==> config.mk <==
export PLATFORM = ihp-sg13g2
export DESIGN_NAME = relu_sched
export DESIGN_NICKNAME = d
export VERILOG_FILES = /design/src/rtl/relu_pkg.sv /design/src/rtl/relu_core.sv /design/src/rtl/relu_sched.sv
export SDC_FILE = /design/constraint.sdc
export NUM_CORES = 1
export LEC_CHECK = 0
export ABC_CLOCK_PERIOD_IN_PS = 2710
export BUFFER_PORTS_ARGS = -buffer_cell sg13g2_buf_2
export CORE_MARGIN = 25
export CORE_UTILIZATION = 54
export CTS_BUF_LIST = sg13g2_buf_16
export DETAILED_ROUTE_END_ITERATION = 10
export PLACE_DENSITY = 0.84
export RECOVER_POWER = 50
export SLEW_MARGIN = 10
export SYNTH_ARGS = -nofsm -noshare
export SYNTH_HDL_FRONTEND = slang
export SYNTH_SLANG_ARGS = --single-unit
==> constraint.sdc <==
create_clock -name clk -period 2.71 [get_ports clk]
set_input_delay 0.1355 -clock clk [delete_from_list [all_inputs] [get_ports clk]]
set_output_delay 0.1355 -clock clk [all_outputs]
set_load 0.1 [all_outputs]
==> src/rtl/relu_pkg.sv <==
// -----------------------------------------------------------------------------
// relu_pkg
// Shared definitions for the relu_sched scheduler slice: default data width,
// data word typedef, scheduler FSM state encoding and small index helpers.
// No ports (package).
// -----------------------------------------------------------------------------
package relu_pkg;

    // Default half width is 8, so a data word is 16 bits.
    localparam int DATA_W = 16;

    typedef logic [DATA_W-1:0] data_t;

    typedef enum logic [0:0] {
        IDLE = 1'b0,
        LOCK = 1'b1
    } state_t;

    // Width of a requester ID; never narrower than one bit.
    function automatic int id_width(input int n);
        if (n > 1) begin
            return $clog2(n);
        end else begin
            return 1;
        end
    endfunction

    // Increment an index modulo n (works for non-power-of-two n).
    function automatic int wrap_inc(input int v, input int n);
        if (v + 1 >= n) begin
            return 0;
        end else begin
            return v + 1;
        end
    endfunction

endpackage

==> src/rtl/relu_core.sv <==
// -----------------------------------------------------------------------------
// relu_core
// Registered ReLU stage: a two's-complement word with the sign bit set becomes
// zero, anything else (including zero) passes through. One cycle latency.
// Ports:
//   clk   in   rising-edge clock
//   rst_n in   asynchronous active-low reset (output clears to 0)
//   din   in   DW-bit input word
//   dout  out  DW-bit registered ReLU result
// -----------------------------------------------------------------------------
module relu_core
    import relu_pkg::*;
#(
    parameter int DW = DATA_W
) (
    input  logic          clk,
    input  logic          rst_n,
    input  logic [DW-1:0] din,
    output logic [DW-1:0] dout
);

    logic [DW-1:0] dout_r;

    // ReLU result register.
    always_ff @(posedge clk or negedge rst_n) begin
        if (!rst_n) begin
            dout_r <= {DW{1'b0}};
        end else if (din[DW-1]) begin
            dout_r <= {DW{1'b0}};
        end else begin
            dout_r <= din;
        end
    end

    assign dout = dout_r;

endmodule

==> src/rtl/relu_sched.sv <==
// -----------------------------------------------------------------------------
// relu_sched
// Round-robin scheduler sharing one registered ReLU stage among NREQ
// requesters. Bursts are granted atomically (until req_last or MAX_BURST
// beats), results come back tagged with the source ID, and output
// backpressure stalls the pipe without loss or duplication.
// Optional feature macro: RELU_SCHED_STATS_EN adds the clip_cnt port/counter.
// Ports:
//   clk, rst_n        clock, asynchronous active-low reset
//   req_valid/last    per-requester beat valid / final beat of burst
//   req_data          per-requester data, slice [i*2*WIDTH +: 2*WIDTH]
//   req_ready         one-hot (or zero) beat-accept strobe, combinational
//   out_valid/data    registered ReLU result and its valid
//   out_id/out_last   source requester and end-of-burst flag of the result
//   out_ready         downstream accept
//   clip_cnt          (RELU_SCHED_STATS_EN only) saturating count of
//                     accepted beats with the sign bit set
// -----------------------------------------------------------------------------
module relu_sched
    import relu_pkg::*;
#(
    parameter int WIDTH     = 8,
    parameter int NREQ      = 4,
    parameter int MAX_BURST = 16
) (
    input  logic                            clk,
    input  logic                            rst_n,
    input  logic [NREQ-1:0]                 req_valid,
    input  logic [NREQ*2*WIDTH-1:0]         req_data,
    input  logic [NREQ-1:0]                 req_last,
    output logic [NREQ-1:0]                 req_ready,
    output logic                            out_valid,
    output logic [2*WIDTH-1:0]              out_data,
    output logic [id_width(NREQ)-1:0]       out_id,
    output logic                            out_last,
    input  logic                            out_ready
`ifdef RELU_SCHED_STATS_EN
    ,
    output logic [31:0]                     clip_cnt
`endif
);

    localparam int DW  = 2 * WIDTH;
    localparam int IDW = id_width(NREQ);
    localparam int BCW = $clog2(MAX_BURST + 1);

    state_t          state_r, state_nxt_s;
    logic [IDW-1:0]  owner_r, owner_nxt_s;
    logic [IDW-1:0]  rr_ptr_r, rr_ptr_nxt_s;
    logic [BCW-1:0]  beat_cnt_r, beat_cnt_nxt_s, beats_now_s;
    logic [IDW-1:0]  winner_s, sel_s;
    logic            any_valid_s;
    int              idx_s;
    logic            can_issue_s, xfer_s, forced_s, last_flag_s;
    logic [DW-1:0]   sel_data_s, din_s;
    logic [DW-1:0]   hold_data_r;
    logic [IDW-1:0]  hold_id_r;
    logic            hold_last_r;
    logic            out_valid_r;

    // Round-robin search: scanning offsets high to low leaves the lowest
    // valid offset from rr_ptr as the winner.
    always_comb begin
        winner_s    = rr_ptr_r;
        any_valid_s = 1'b0;
        idx_s       = 0;
        for (int i = NREQ - 1; i >= 0; i--) begin
            idx_s = int'(rr_ptr_r) + i;
            if (idx_s >= NREQ) begin
                idx_s = idx_s - NREQ;
            end else begin
                idx_s = idx_s;
            end
            if (req_valid[idx_s]) begin
                winner_s    = IDW'(idx_s);
                any_valid_s = 1'b1;
            end else begin
                winner_s    = winner_s;
            end
        end
    end

    // Selected requester, issue/transfer decision and burst-end detection.
    // Transfers are gated by rst_n so req_ready is zero while reset is held.
    always_comb begin
        if (state_r == LOCK) begin
            sel_s       = owner_r;
            beats_now_s = beat_cnt_r + {{(BCW-1){1'b0}}, 1'b1};
        end else begin
            sel_s       = winner_s;
            beats_now_s = {{(BCW-1){1'b0}}, 1'b1};
        end
        sel_data_s  = req_data[int'(sel_s)*DW +: DW];
        can_issue_s = !out_valid_r || out_ready;
        xfer_s      = rst_n && can_issue_s && req_valid[sel_s];
        forced_s    = (beats_now_s == BCW'(MAX_BURST));
        last_flag_s = req_last[sel_s] || forced_s;
        // During a stall the hold register re-feeds the core so its output
        // is recomputed to the same value.
        if (xfer_s) begin
            din_s = sel_data_s;
        end else begin
            din_s = hold_data_r;
        end
    end

    // FSM state register.
    always_ff @(posedge clk or negedge rst_n) begin
        if (!rst_n) begin
            state_r    <= IDLE;
            owner_r    <= {IDW{1'b0}};
            rr_ptr_r   <= {IDW{1'b0}};
            beat_cnt_r <= {BCW{1'b0}};
        end else begin
            state_r    <= state_nxt_s;
            owner_r    <= owner_nxt_s;
            rr_ptr_r   <= rr_ptr_nxt_s;
            beat_cnt_r <= beat_cnt_nxt_s;
        end
    end

    // FSM next-state logic. A single-beat burst granted from IDLE never
    // enters LOCK; it releases straight away.
    always_comb begin
        state_nxt_s    = state_r;
        owner_nxt_s    = owner_r;
        rr_ptr_nxt_s   = rr_ptr_r;
        beat_cnt_nxt_s = beat_cnt_r;
        case (state_r)
            IDLE: begin
                if (!any_valid_s) begin
                    state_nxt_s = IDLE;
                end else if (xfer_s && last_flag_s) begin
                    rr_ptr_nxt_s   = IDW'(wrap_inc(int'(winner_s), NREQ));
                    beat_cnt_nxt_s = {BCW{1'b0}};
                end else begin
                    state_nxt_s    = LOCK;
                    owner_nxt_s    = winner_s;
                    beat_cnt_nxt_s = xfer_s ? beats_now_s : {BCW{1'b0}};
                end
            end
            LOCK: begin
                if (!xfer_s) begin
                    state_nxt_s = LOCK;
                end else if (last_flag_s) begin
                    state_nxt_s    = IDLE;
                    rr_ptr_nxt_s   = IDW'(wrap_inc(int'(owner_r), NREQ));
                    beat_cnt_nxt_s = {BCW{1'b0}};
                end else begin
                    beat_cnt_nxt_s = beats_now_s;
                end
            end
            default: begin
                state_nxt_s    = IDLE;
                beat_cnt_nxt_s = {BCW{1'b0}};
            end
        endcase
    end

    // FSM outputs: accept strobe for the selected requester only.
    always_comb begin
        req_ready = {NREQ{1'b0}};
        if (xfer_s) begin
            req_ready[sel_s] = 1'b1;
        end else begin
            req_ready = {NREQ{1'b0}};
        end
    end

    // Hold register and result valid, aligned with the relu_core register.
    always_ff @(posedge clk or negedge rst_n) begin
        if (!rst_n) begin
            hold_data_r <= {DW{1'b0}};
            hold_id_r   <= {IDW{1'b0}};
            hold_last_r <= 1'b0;
            out_valid_r <= 1'b0;
        end else if (xfer_s) begin
            hold_data_r <= sel_data_s;
            hold_id_r   <= sel_s;
            hold_last_r <= last_flag_s;
            out_valid_r <= 1'b1;
        end else if (out_ready) begin
            out_valid_r <= 1'b0;
        end else begin
            out_valid_r <= out_valid_r;
        end
    end

    relu_core #(.DW(DW)) u_core (
        .clk   (clk),
        .rst_n (rst_n),
        .din   (din_s),
        .dout  (out_data)
    );

    assign out_valid = out_valid_r;
    assign out_id    = hold_id_r;
    assign out_last  = hold_last_r;

`ifdef RELU_SCHED_STATS_EN
    logic [31:0] clip_cnt_r;

    // Saturating count of accepted negative beats.
    always_ff @(posedge clk or negedge rst_n) begin
        if (!rst_n) begin
            clip_cnt_r <= 32'd0;
        end else if (xfer_s && sel_data_s[DW-1] && (clip_cnt_r != 32'hFFFF_FFFF)) begin
            clip_cnt_r <= clip_cnt_r + 32'd1;
        end else begin
            clip_cnt_r <= clip_cnt_r;
        end
    end

    assign clip_cnt = clip_cnt_r;
`endif

endmodule
==> qor.tcl, run 1 <==
set qor(run_status) {finished, final reports clean}
set qor(track_usage_pct) 7.37
set qor(synth_seq_cells) 45
set qor(rr_startpoint) {state_r}
set qor(final_hold_slack_ps) 199
set qor(post_synth_inst_count) 271
set qor(power.density_nw_per_um2) 652
set qor(clk_root_buffer_cell) {sg13g2_buf_16}
set qor(netSwitchingFraction_pct) 35.5
set qor(clock_tree.htree_level_count) 3
set qor(placed_area_um2) 5770
set qor(finish.utilization_pct) 71.9
set qor(fin_worst_skew_ps) 2.04
set qor(antenna_found_initial) 0
set qor(layout.cells.non_filler) 390
set qor(grt_max_degree) 9
set qor(pwr-share-comb_pct) 47.3
set qor(route.vias.total) 2362
set qor(finalHoldViolations) 0
set qor(post_synth_xor_area_fraction_pct) 0.592
set qor(power.ir.vdd_worst_mv) 5.45
set qor(cts_post_setup_buffers_inserted) 0
set qor(grt_remaining_overflow) 0
set qor(startpoint_type) {register}
set qor(die_area_um2) 21100
set qor(postCtsHoldBufs) 0
set qor(ys_top_cells_by_area) {sg13g2_dfrbpq_1 45%, sg13g2_mux4_1 12%, sg13g2_o21ai_1 4.6%, sg13g2_mux2_1 4.4%, sg13g2_a21o_1 3.9%}
set qor(synth_compound_gate_area_share_pct) 12.9
set qor(cp_data_arrival_time_ps) 1800
set qor(timing.hold.worst.class) {in2reg}
set qor(required_ps) 2570
set qor(taps) 0
set qor(synthToLayoutAreaGrowth_pct) 25.8
set qor(grt_setup_unrepaired) {false}
set qor(p_sw_mw) 1.43
set qor(port_buffers) 97
set qor(maxSlewViolCount) 0
set qor(seq_power_share_pct) 35.6
set qor(share_of_layout_cells_above_drive_strength_1_pct) 26.7
set qor(post-route-drc-count) 0
set qor(final_design_area_excluding_fillers_um2) 6170
set qor(yosys-mux-area-fraction_pct) 16.1
set qor(diodes) 0
set qor(cts_resized) 0
set qor(synth.lib_cells_used.distinct) 35
set qor(clk_path_buf_depth) 2
set qor(route.metal4.wl_um) 226
set qor(wirelength_um) 11300
set qor(tritoncts.num_buffers) 9
set qor(routedLengthmetal2_um) 6340
set qor(netlist_area_um2) 4900
set qor(post_synth_and_or_nand_nor_area_fraction_pct) 18.7
set qor(period_share_pct) 71.3
set qor(cap_viol_max_count) 0
set qor(fanout_violations) 0
set qor(power.clock.fraction_pct) 17.0
set qor(design.core.area_um2) 8580
set qor(maxClockFrequency_mhz) 518
set qor(first_pass_grt_wire_length_um) 17400
set qor(synth.top_cells.by_count) {45 x sg13g2_dfrbpq_1, 26 x sg13g2_nand2_1, 25 x sg13g2_o21ai_1}
set qor(post-synth-top-area-cell) {sg13g2_dfrbpq_1}
set qor(synthFlopType) {sg13g2_dfrbpq_1}
set qor(initial_utilization_pct) 57.1
set qor(synth_top_area_share_pct) 45.0
set qor(report.power.total_mw) 4.02
set qor(critical_path_class) {reg2out}
set qor(floorplan.io_pins) 99
set qor(floorplan.rows) 24
set qor(route.detailed.wl_per_inst_um) 29.1
set qor(gp_routability_congestion) 0.539
set qor(worstMarginPinSlew_ps) 443
set qor(via_per_inst) 6.06
set qor(ys_seq_area_share_pct) 45.0
set qor(via_count_of_the_first_global_routing_pass) 2464
set qor(final_period_demand_of_the_worst_path_ps) 1930
set qor(hpwl_um) 9170
set qor(clkTransAtPathRegs_ps) 20
set qor(insertion_delay_ps) 160
set qor(ys_warn_count) 1
set qor(setup_ws_ps) 779
set qor(synth.avg_cell_area_um2) 18.1
set qor(timing.slew.headroom_pct) 82.3
set qor(postSynthNetCount) 346
set qor(fin_tns_setup_ps) 0
set qor(endpoint_kind) {primary output}
set qor(final_antenna_net_count) 0
set qor(firstDrtPassIters) 4
set qor(yosys.cell_count.top_type) {sg13g2_dfrbpq_1}
set qor(clock_tree_from_tritoncts) {built}
set qor(initialDrtViolationCount) 196
set qor(power.internal_mw) 2.59
set qor(wl_metal3_um) 4770
set qor(die_height_um) 145
set qor(timing.hold.worst.start) {out_ready}
set qor(placement.setup.worst_slack_ps) 812
set qor(cts_sinks) 45
set qor(placed_cells_incl_taps) 378
set qor(synth_comb_area_leader) {simple AND/OR/NAND/NOR gates}
set qor(cellLeakagePower_nw) 198
set qor(critPathMaxFanout) 7
set qor(crit_path_start) {state_r}
set qor(fp.dieW_um) 145
set qor(numnets_final) 464
set qor(setup-violations-final) 0
[power groups by stage]
stage	Sequential [mW]	Combinational, mW	Clock [mW]
floorplan	1.74	1.26	0
global placement	1.43	1.85	0
detailed placement	1.44	1.90	0
CTS	1.44	1.92	0.695
global route	1.46	2.05	0.717
finish	1.43	1.90	0.685
[cell type report]
cell class / instances / area (um2)
fill: 384 / 2410
multi-input combinational: 187 / 2360
tie: 1 / 7.26
clock inverter: 3 / 16.3
timing repair buffer: 125 / 1060
sequential: 45 / 2200
inverter: 20 / 109
clock buffer: 9 / 408
[state kept, by name, summed over array words and instances (netlist names)]
register	flops
rr_ptr_r	2
state_r	1
beat_cnt_r	5
owner_r	2
out_valid	1
hold_data_r	16
out_id	2
out_last	1
u_core.dout	15
[critical path: stages (launching register included)]
cell             delay (ps)
sg13g2_dfrbpq_1         210
sg13g2_buf_1            140
sg13g2_buf_1            140
sg13g2_nor4_2           190
sg13g2_a21o_1           150
sg13g2_a221oi_1          90
sg13g2_a21oi_2          120
sg13g2_buf_1            160
sg13g2_and4_1           200
sg13g2_buf_2            220
[layer usage]
metal	vias to the layer above	track usage, %	share of wire [%]
Metal2	1065	19.5	56
Metal5	-	0	0.044
Metal1	1241	-	-
Metal4	2	0	2.0
Metal3	54	11.0	42
[cells in the final DEF, fill, tap and decap left out, types with 2 or more instances in the layout]
| cell type | count |
|---|---|
| sg13g2_a21oi_2 | 6 |
| sg13g2_nand2_1 | 26 |
| sg13g2_buf_2 | 83 |
| sg13g2_nand2b_1 | 10 |
| sg13g2_o21ai_1 | 25 |
| sg13g2_a21o_1 | 15 |
| sg13g2_nor3_1 | 18 |
| sg13g2_nand2_2 | 2 |
| sg13g2_nand4_1 | 4 |
| sg13g2_nor2b_1 | 7 |
| sg13g2_dfrbpq_1 | 45 |
| sg13g2_mux2_1 | 12 |
| sg13g2_mux4_1 | 15 |
| sg13g2_nor2_1 | 10 |
| sg13g2_buf_1 | 42 |
| sg13g2_a221oi_1 | 3 |
| sg13g2_nand3b_1 | 5 |
| sg13g2_a21oi_1 | 8 |
| sg13g2_inv_1 | 23 |
| sg13g2_and2_1 | 3 |
| sg13g2_or2_1 | 3 |
| sg13g2_nand3_1 | 4 |
| sg13g2_and4_1 | 2 |
| sg13g2_buf_16 | 9 |
[logic make-up (layout without fill, tap and decap cells)]
logic type | after synthesis | count (layout)
simple gates | 100 | 100
compound gates | 58 | 58
flops | 45 | 45
buf+inv | 38 | 157
mux | 27 | 27
xor+xnor | 2 | 2
other cells | 1 | 1
[final timing paths]
kind                                   end  slack (ps)  cells past startpoint
max                           req_ready[2]         780                      9
min                              out_valid         200                      3
max reg2reg                hold_data_r[11]         780                      8
min reg2reg                  beat_cnt_r[4]         270                      2
max in group asynchronous   u_core.dout[7]        1950                      3
min in group asynchronous   u_core.dout[4]         280                      1
No activity file was read; power rests on OpenSTA's default activity.
==> inputs of run 2 (changes only) <==
ABC_AREA = 1   (was unset)
ABC_CLOCK_PERIOD_IN_PS = 1750   (was 2710)
CORE_UTILIZATION = 48   (was 54)
PLACE_DENSITY = 0.79   (was 0.84)
clock period = 1.75 ns   (was 2.71 ns; I/O delays follow)
==> run 2 against run 1 <==
Against the previous run:
- the flow now finishes with violations (negative setup slack)
- sequential share of layout area is 5.1 points lower
- clock skew is 0.82 ps higher
- flip-flop and latch count stayed put
- critical path depth is 6 higher
- largest power group unchanged
- worst hold slack worse by 41 ps
- clock power is 61% higher
- wire length is 17% higher
==> qor.tcl, run 2 <==
set qor(placed_cells_incl_taps) 514 ;# +36%
set qor(largest_register) {hold_data_r}
set qor(cap_viol_max_count) 0 ;# unchanged
set qor(grt_max_degree) 9 ;# unchanged
set qor(grt_setup_unrepaired) {true}
set qor(route.vias.total) 3028 ;# +28%
set qor(die_area_um2) 23400 ;# +11%
set qor(initialDrtViolationCount) 220 ;# +12%
set qor(post-synth-top-area-cell) {sg13g2_dfrbpq_1}
set qor(clkTransAtPathRegs_ps) 20 ;# about the same
set qor(taps) 0 ;# unchanged
set qor(failing_checks) {negative setup slack}
set qor(final_design_area_excluding_fillers_um2) 7190 ;# +17%
set qor(ys_top_cells_by_area) {sg13g2_dfrbpq_1 43%, sg13g2_nand2_1 12%, sg13g2_o21ai_1 9.3%, sg13g2_inv_1 6.4%, sg13g2_nor2_1 5.7%}
set qor(synth_top_area_share_pct) 43.2 ;# -1.7 points
set qor(design.core.area_um2) 10000 ;# +17%
set qor(fin_worst_skew_ps) 2.87 ;# +0.825 ps
set qor(layout_common_cells) {105 x sg13g2_buf_2, 77 x sg13g2_nand2_1, 65 x sg13g2_inv_1}
set qor(startpoint_type) {register}
set qor(power.density_nw_per_um2) 1060 ;# +62%
set qor(gp_routability_congestion) 0.529 ;# -1.8%
set qor(clk_root_buffer_cell) {sg13g2_buf_16}
set qor(port_buffers) 97 ;# unchanged
set qor(numnets_final) 635 ;# +37%
set qor(post-route-drc-count) 0 ;# unchanged
set qor(via_count_of_the_first_global_routing_pass) 2887 ;# +17%
set qor(fin_tns_setup_ps) -7480 ;# -7480 ps
set qor(maxClockFrequency_mhz) 509
set qor(initial_utilization_pct) 50.7 ;# -6.4 points
set qor(route.detailed.wl_per_inst_um) 23.5 ;# -19%
set qor(largest_register_ffs) 16 ;# unchanged
set qor(cts_sinks) 45 ;# unchanged
set qor(via_per_inst) 5.36 ;# -12%
set qor(fanout_violations) 0 ;# unchanged
set qor(final_antenna_net_count) 0 ;# unchanged
set qor(critical_path_class) {reg2out}
set qor(synth_seq_cells) 45 ;# unchanged
set qor(clock_tree_from_tritoncts) {built}
set qor(diodes) 0 ;# unchanged
set qor(maxSlewViolCount) 0 ;# unchanged
set qor(power.ir.vdd_worst_mv) 10.1 ;# +85%
set qor(synth.lib_cells_used.distinct) 27 ;# -23%
set qor(track_usage_pct) 7.52 ;# +0.15 points
set qor(most_common_cell_after_layout_fill_and_taps_aside) {sg13g2_buf_2}
set qor(clk_path_buf_depth) 2 ;# unchanged
set qor(hpwl_um) 10500 ;# +15%
set qor(share_of_layout_cells_above_drive_strength_1_pct) 35.0 ;# +8.4 points
set qor(report.power.total_mw) 7.62 ;# +89%
set qor(layout.cells.non_filler) 565 ;# +45%
set qor(firstDrtPassIters) 4 ;# unchanged
set qor(worstMarginPinSlew_ps) 421 ;# -21.9 ps
set qor(placed_area_um2) 6330 ;# +9.7%
set qor(synth.avg_cell_area_um2) 13.4 ;# -26%
set qor(antenna_found_initial) 0 ;# unchanged
set qor(run_status) {finished with violations}
set qor(synthFlopType) {sg13g2_dfrbpq_1}
set qor(endpoint_kind) {primary output}
set qor(synthToLayoutAreaGrowth_pct) 41.1
set qor(tritoncts.num_buffers) 9 ;# unchanged
set qor(netlist_area_um2) 5100 ;# +4.0%
set qor(setup-violations-final) 48 ;# +48
set qor(insertion_delay_ps) 160 ;# about the same
set qor(timing.slew.headroom_pct) 83.2 ;# +0.87 points
set qor(required_ps) 1660 ;# -910 ps
set qor(finalHoldViolations) 0 ;# unchanged
set qor(final_period_demand_of_the_worst_path_ps) 1960
set qor(period_share_pct) 112
set qor(postCtsHoldBufs) 0 ;# unchanged
set qor(floorplan.io_pins) 99 ;# unchanged
set qor(ys_warn_count) 1 ;# unchanged
set qor(first_pass_grt_wire_length_um) 19700 ;# +13%
set qor(grt_remaining_overflow) 0 ;# unchanged
set qor(critPathMaxFanout) 8 ;# +1
set qor(cellLeakagePower_nw) 243 ;# +23%
set qor(fp.dieW_um) 153 ;# +5.4%
set qor(setup_ws_ps) -213 ;# -992 ps
set qor(die_height_um) 153 ;# +5.4%
set qor(postSynthNetCount) 455 ;# +32%
set qor(clock_tree.htree_level_count) 3 ;# unchanged
set qor(wirelength_um) 13300 ;# +17%
set qor(floorplan.rows) 26 ;# +8.3%
set qor(post_synth_inst_count) 380 ;# +40%
set qor(yosys.cell_count.top_type) {sg13g2_nand2_1}
set qor(cp_data_arrival_time_ps) 1880 ;# +80 ps
set qor(synth.top_cells.by_count) {84 x sg13g2_nand2_1, 60 x sg13g2_inv_1, 52 x sg13g2_o21ai_1}
set qor(ys_seq_area_share_pct) 43.2 ;# -1.7 points
set qor(timing.hold.worst.class) {in2reg}
[run 2: changes by cell type after synthesis, sizes merged, moves of 8 or more]
cell | previous run | this run
a21o | 15 | 1
inv | 20 | 65
a21oi | 14 | 6
mux2 | 12 | 0
nand3 | 4 | 15
o21ai | 25 | 52
nor2 | 11 | 56
nand2 | 28 | 105
nor3 | 19 | 2
mux4 | 15 | 0
nand2b | 10 | 0
[run 2: cell families after synthesis]
kind of cell	Yosys count	synth area share, %
AO/OA/AOI/OAI	63	11.5
XOR/XNOR	6	1.71
buffers and inverters	77	12.7
flip-flops	45	43.2
other	1	0.142
AND/OR/NAND/NOR	188	30.7
[run 2: routing by layer]
layer   track usage, %  up-vias  wire length, um  part of all wire, %
Metal5               0        -                1               0.0075
Metal4           0.192        2              712                  5.4
Metal1               -     1570                -                    -
Metal3            10.0      122             4920                   37
Metal2            21.3     1334             7630                   58
[run 2: final timing paths]
| path | from | endpoint | slack (ps) | cells after the start |
|---|---|---|---|---|
| worst max-delay path | rr_ptr_r[0] | req_ready[2] | -210 | 15 |
| worst min-delay path | out_ready | out_valid | 160 | 3 |
| worst max register to register | rr_ptr_r[0] | u_core.dout[5] | -210 | 16 |
| worst min register to register | owner_r[0] | owner_r[0] | 290 | 2 |
| max in group asynchronous | rst_n | state_r | 940 | 3 |
| min in group asynchronous | rst_n | hold_data_r[7] | 260 | 1 |
[run 2: area by class of cell]
| type | instances | area, um2 |
|---|---|---|
| tie cells | 1 | 7.26 |
| clock inverters | 7 | 38.1 |
| inverters | 65 | 392 |
| flip-flops and latches | 45 | 2210 |
| clock buffers | 9 | 408 |
| fillers | 455 | 2850 |
| repair buffers | 181 | 1830 |
| multi-input cells | 257 | 2320 |
[run 2: report_power, final]
| group | internal [mW] | switching [mW] | total, mW |
|---|---|---|---|
| logic | 1.59 | 2.68 | 4.27 |
| clock network | 0.759 | 0.338 | 1.10 |
| registers | 2.11 | 0.139 | 2.25 |
[run 2: metrics by stage]
| stage | setup slack (ps) | utilization, % | hold slack [ps] |
|---|---|---|---|
| after detailed placement | -134 | 63.0 | 280 |
| after floorplan | 14.1 | - | 185 |
| after CTS | -154 | 69.9 | 146 |
| final | -213 | 71.6 | 158 |
| after global placement | -44.4 | 63.0 | 282 |
| after global routing | -401 | 71.6 | 150 |
[run 2: worst max-delay path, stage by stage (launching register included)]
cell             delay [ps]
sg13g2_dfrbpq_2         260
sg13g2_xor2_1           170
sg13g2_nand2_1          100
sg13g2_and2_2           110
sg13g2_nand2_2           50
sg13g2_nand3_1          110
sg13g2_nand3_1          100
sg13g2_buf_2            110
sg13g2_nand4_1          140
sg13g2_nand2_1           80
sg13g2_nor2_2            40
sg13g2_nor2b_2          100
sg13g2_buf_8            110
sg13g2_inv_8             30
sg13g2_nor2_2            90
sg13g2_buf_16           120
[run 2: what timing repair did]
item,in CTS,in global routing
pin swaps,18,15
setup endpoints to repair,46,49
resized for setup,25,16
gates cloned,0,0
setup buffers,19,29
==> inputs of run 3 (changes only) <==
ABC_AREA = 0   (was 1)
CORE_MARGIN = 18   (was 25)
CORE_UTILIZATION = 47   (was 48)
PLACE_DENSITY = 0.78   (was 0.79)
==> run 3 against run 2 <==
Against the previous run:
- largest cell class unchanged
- first-iteration DRC count down 17%
- highest routed layer is now Metal4
- power down 15%
- clock power down 4%
- clock-buffer cell count unchanged
- combinational power down 25%
- flip-flop and latch count unchanged
- die area down 19%
- the flow now finishes without violations
- register-to-register slack better by 350 ps
- via count down 19%
==> qor.tcl, run 3 (synthesized netlist as in run 1, its figures left out) <==
set qor(largest_register) {hold_data_r}
set qor(run_status) {finished, final reports clean}
set qor(timing.hold.worst.class) {in2reg}
set qor(cts_sinks) 45 ;# unchanged
set qor(maxClockFrequency_mhz) 609 ;# +20%
set qor(setup_ws_ps) 109 ;# +322 ps
set qor(die_area_um2) 19100 ;# -19%
set qor(via_per_inst) 5.98 ;# +12%
set qor(grt_max_degree) 9 ;# unchanged
set qor(clock_tree_from_tritoncts) {built}
set qor(insertion_delay_ps) 160 ;# about the same
set qor(tritoncts.num_buffers) 9 ;# unchanged
set qor(setup-violations-final) 0 ;# -100%
set qor(design.core.area_um2) 10000 ;# -0.47%
set qor(finish.utilization_pct) 64.6 ;# -7.0 points
set qor(initialDrtViolationCount) 182 ;# -17%
set qor(post-route-drc-count) 0 ;# unchanged
set qor(share_of_layout_cells_above_drive_strength_1_pct) 28.6 ;# -6.4 points
set qor(critical-path-max-stage-delay_ps) 220 ;# -40 ps
set qor(wirelength_um) 11300 ;# -14%
set qor(cellLeakagePower_nw) 275 ;# +13%
set qor(fin_worst_skew_ps) 6.81 ;# +3.95 ps
set qor(finalHoldViolations) 0 ;# unchanged
set qor(antenna_found_initial) 0 ;# unchanged
set qor(report.power.total_mw) 6.48 ;# -15%
set qor(crit_chain) {nand2b_2, a21oi_2, nor4_2, a21o_1, a221oi_1, a21oi_2, buf_8, and4_2, buf_16}
set qor(firstDrtPassIters) 4 ;# unchanged
set qor(route.detailed.wl_per_inst_um) 27.7 ;# +18%
set qor(power.density_nw_per_um2) 1000 ;# -5.3%
set qor(crit_path_top_delay_cell) {sg13g2_and4_2}
set qor(grt-busiest-layer) {Metal2}
set qor(cp_top_family) {simple AND/OR/NAND/NOR gates}
set qor(cap_viol_max_count) 0 ;# unchanged
set qor(required_ps) 1660 ;# about the same
set qor(grt_setup_unrepaired) {false}
set qor(critPathMaxFanout) 8 ;# unchanged
set qor(initial_utilization_pct) 49.0 ;# -1.7 points
set qor(metal2_usage_pct) 22.4 ;# +1.2 points
set qor(power.ir.vdd_worst_mv) 9.34 ;# -7.4%
set qor(diodes) 0 ;# unchanged
set qor(hpwl_um) 9040 ;# -14%
set qor(metal3_usage_pct) 11.6 ;# +1.6 points
set qor(placement.setup.worst_slack_ps) 64.5 ;# +199 ps
set qor(fp.dieW_um) 138 ;# -9.8%
set qor(taps) 0 ;# unchanged
set qor(clock_tree.htree_level_count) 3 ;# unchanged
set qor(placed_cells_incl_taps) 389 ;# -24%
set qor(floorplan.rows) 26 ;# unchanged
set qor(maxSlewViolCount) 0 ;# unchanged
set qor(worstMarginPinSlew_ps) 457 ;# +35.8 ps
set qor(numnets_final) 483 ;# -24%
set qor(fanout_violations) 0 ;# unchanged
set qor(layout.cells.non_filler) 409 ;# -28%
set qor(largest_register_ffs) 16 ;# unchanged
set qor(final_design_area_excluding_fillers_um2) 6460 ;# -10%
set qor(via_count_of_the_first_global_routing_pass) 2533 ;# -12%
set qor(first_pass_grt_wire_length_um) 17400 ;# -12%
set qor(clkTransAtPathRegs_ps) 20 ;# about the same
set qor(period_share_pct) 93.8 ;# -18 points
set qor(placed_area_um2) 5990 ;# -5.3%
set qor(most_common_cell_after_layout_fill_and_taps_aside) {sg13g2_buf_2}
set qor(worst-r2r-cell-count) 9 ;# -7
set qor(synthToLayoutAreaGrowth_pct) 31.9
set qor(die_height_um) 138 ;# -9.8%
set qor(timing.slew.headroom_pct) 81.8 ;# -1.4 points
set qor(endpoint_kind) {primary output}
set qor(layout_common_cells) {84 x sg13g2_buf_2, 53 x sg13g2_buf_1, 43 x sg13g2_dfrbpq_1}
set qor(wp_buf_inv) 2 ;# -2
set qor(cp_data_arrival_time_ps) 1550 ;# -330 ps
set qor(clk_path_buf_depth) 2 ;# unchanged
set qor(final_hold_slack_ps) 147 ;# -10.7 ps
set qor(postCtsHoldBufs) 0 ;# unchanged
set qor(track_usage_pct) 8.16 ;# +0.63 points
set qor(clk_root_buffer_cell) {sg13g2_buf_16}
set qor(use_metal4_pct) 0 ;# -0.19 points
set qor(cp_num_cells) 9 ;# -6
set qor(critPathMostFrequentCell) {sg13g2_a21oi_2}
set qor(final_period_demand_of_the_worst_path_ps) 1640 ;# -322 ps
set qor(critical_path_class) {reg2out}
set qor(route.vias.total) 2445 ;# -19%
set qor(grt_remaining_overflow) 0 ;# unchanged
set qor(layout.filler_cells) 477 ;# +4.8%
set qor(gp_routability_congestion) 0.556 ;# +5.3%
set qor(hold_path_depth) 3 ;# unchanged
set qor(floorplan.io_pins) 99 ;# unchanged
set qor(final_antenna_net_count) 0 ;# unchanged
set qor(port_buffers) 97 ;# unchanged
set qor(fin_tns_setup_ps) 0 ;# +7480 ps
set qor(startpoint_type) {register}
-- run 3: changes by cell type in the layout (fill, tap and decap cells not counted), moves of 20 or more --
| cell | previous run | this run |
|---|---|---|
| sg13g2_nor2_2 | 26 | 1 |
| sg13g2_nand2_2 | 28 | 2 |
| sg13g2_o21ai_1 | 52 | 25 |
| sg13g2_inv_1 | 65 | 23 |
| sg13g2_nor2_1 | 30 | 10 |
| sg13g2_buf_2 | 105 | 84 |
| sg13g2_nand2_1 | 77 | 26 |
-- run 3: final cells by class --
class	instances	area, um2	area share (%)
Timing Repair Buffer	144	1340	20.7
Tie cell	1	7.26	0.112
Clock buffer	9	408	6.31
Clock inverter	3	16.3	0.253
Multi-Input combinational cell	187	2380	36.8
Sequential cell	45	2210	34.2
Inverter	20	109	1.68
-- run 3: power breakdown --
part / switching (mW) / internal (mW)
registers: 0.173 / 2.05
logic: 1.80 / 1.40
clock network: 0.311 / 0.751
-- run 3: per-layer routing --
metal | wire [um] | vias up | share of wire (%)
Metal5 | 0 | - | 0
Metal4 | 441 | 0 | 3.9
Metal3 | 4670 | 59 | 41
Metal2 | 6230 | 1099 | 55
Metal1 | - | 1287 | -
-- run 3: path summary, 6_finish.rpt --
check | start | end | slack (ps)
setup / recovery | rr_ptr_r[0] | req_ready[2] | 110
hold reg to reg | beat_cnt_r[4] | beat_cnt_r[4] | 280
max in group asynchronous | rst_n | u_core.dout[1] | 840
setup reg to reg | rr_ptr_r[0] | u_core.dout[3] | 140
min in group asynchronous | rst_n | rr_ptr_r[1] | 390
hold / removal | out_ready | out_valid | 150
-- run 3: what timing repair did --
action                                  4_1_cts  5_1_grt
resized for setup                             0        9
endpoints found under the setup margin        1       17
pin swaps                                     1        8
setup buffers                                 1        7
-- run 3: worst reg2reg max path, stage by stage, from the launching register on --
cell	delay (ps)
sg13g2_dfrbpq_2	200
sg13g2_nand2b_2	130
sg13g2_a21oi_2	100
sg13g2_nor4_2	70
sg13g2_buf_1	80
sg13g2_a21oi_2	180
sg13g2_buf_2	210
sg13g2_buf_1	200
sg13g2_mux4_1	200
sg13g2_a21o_1	130
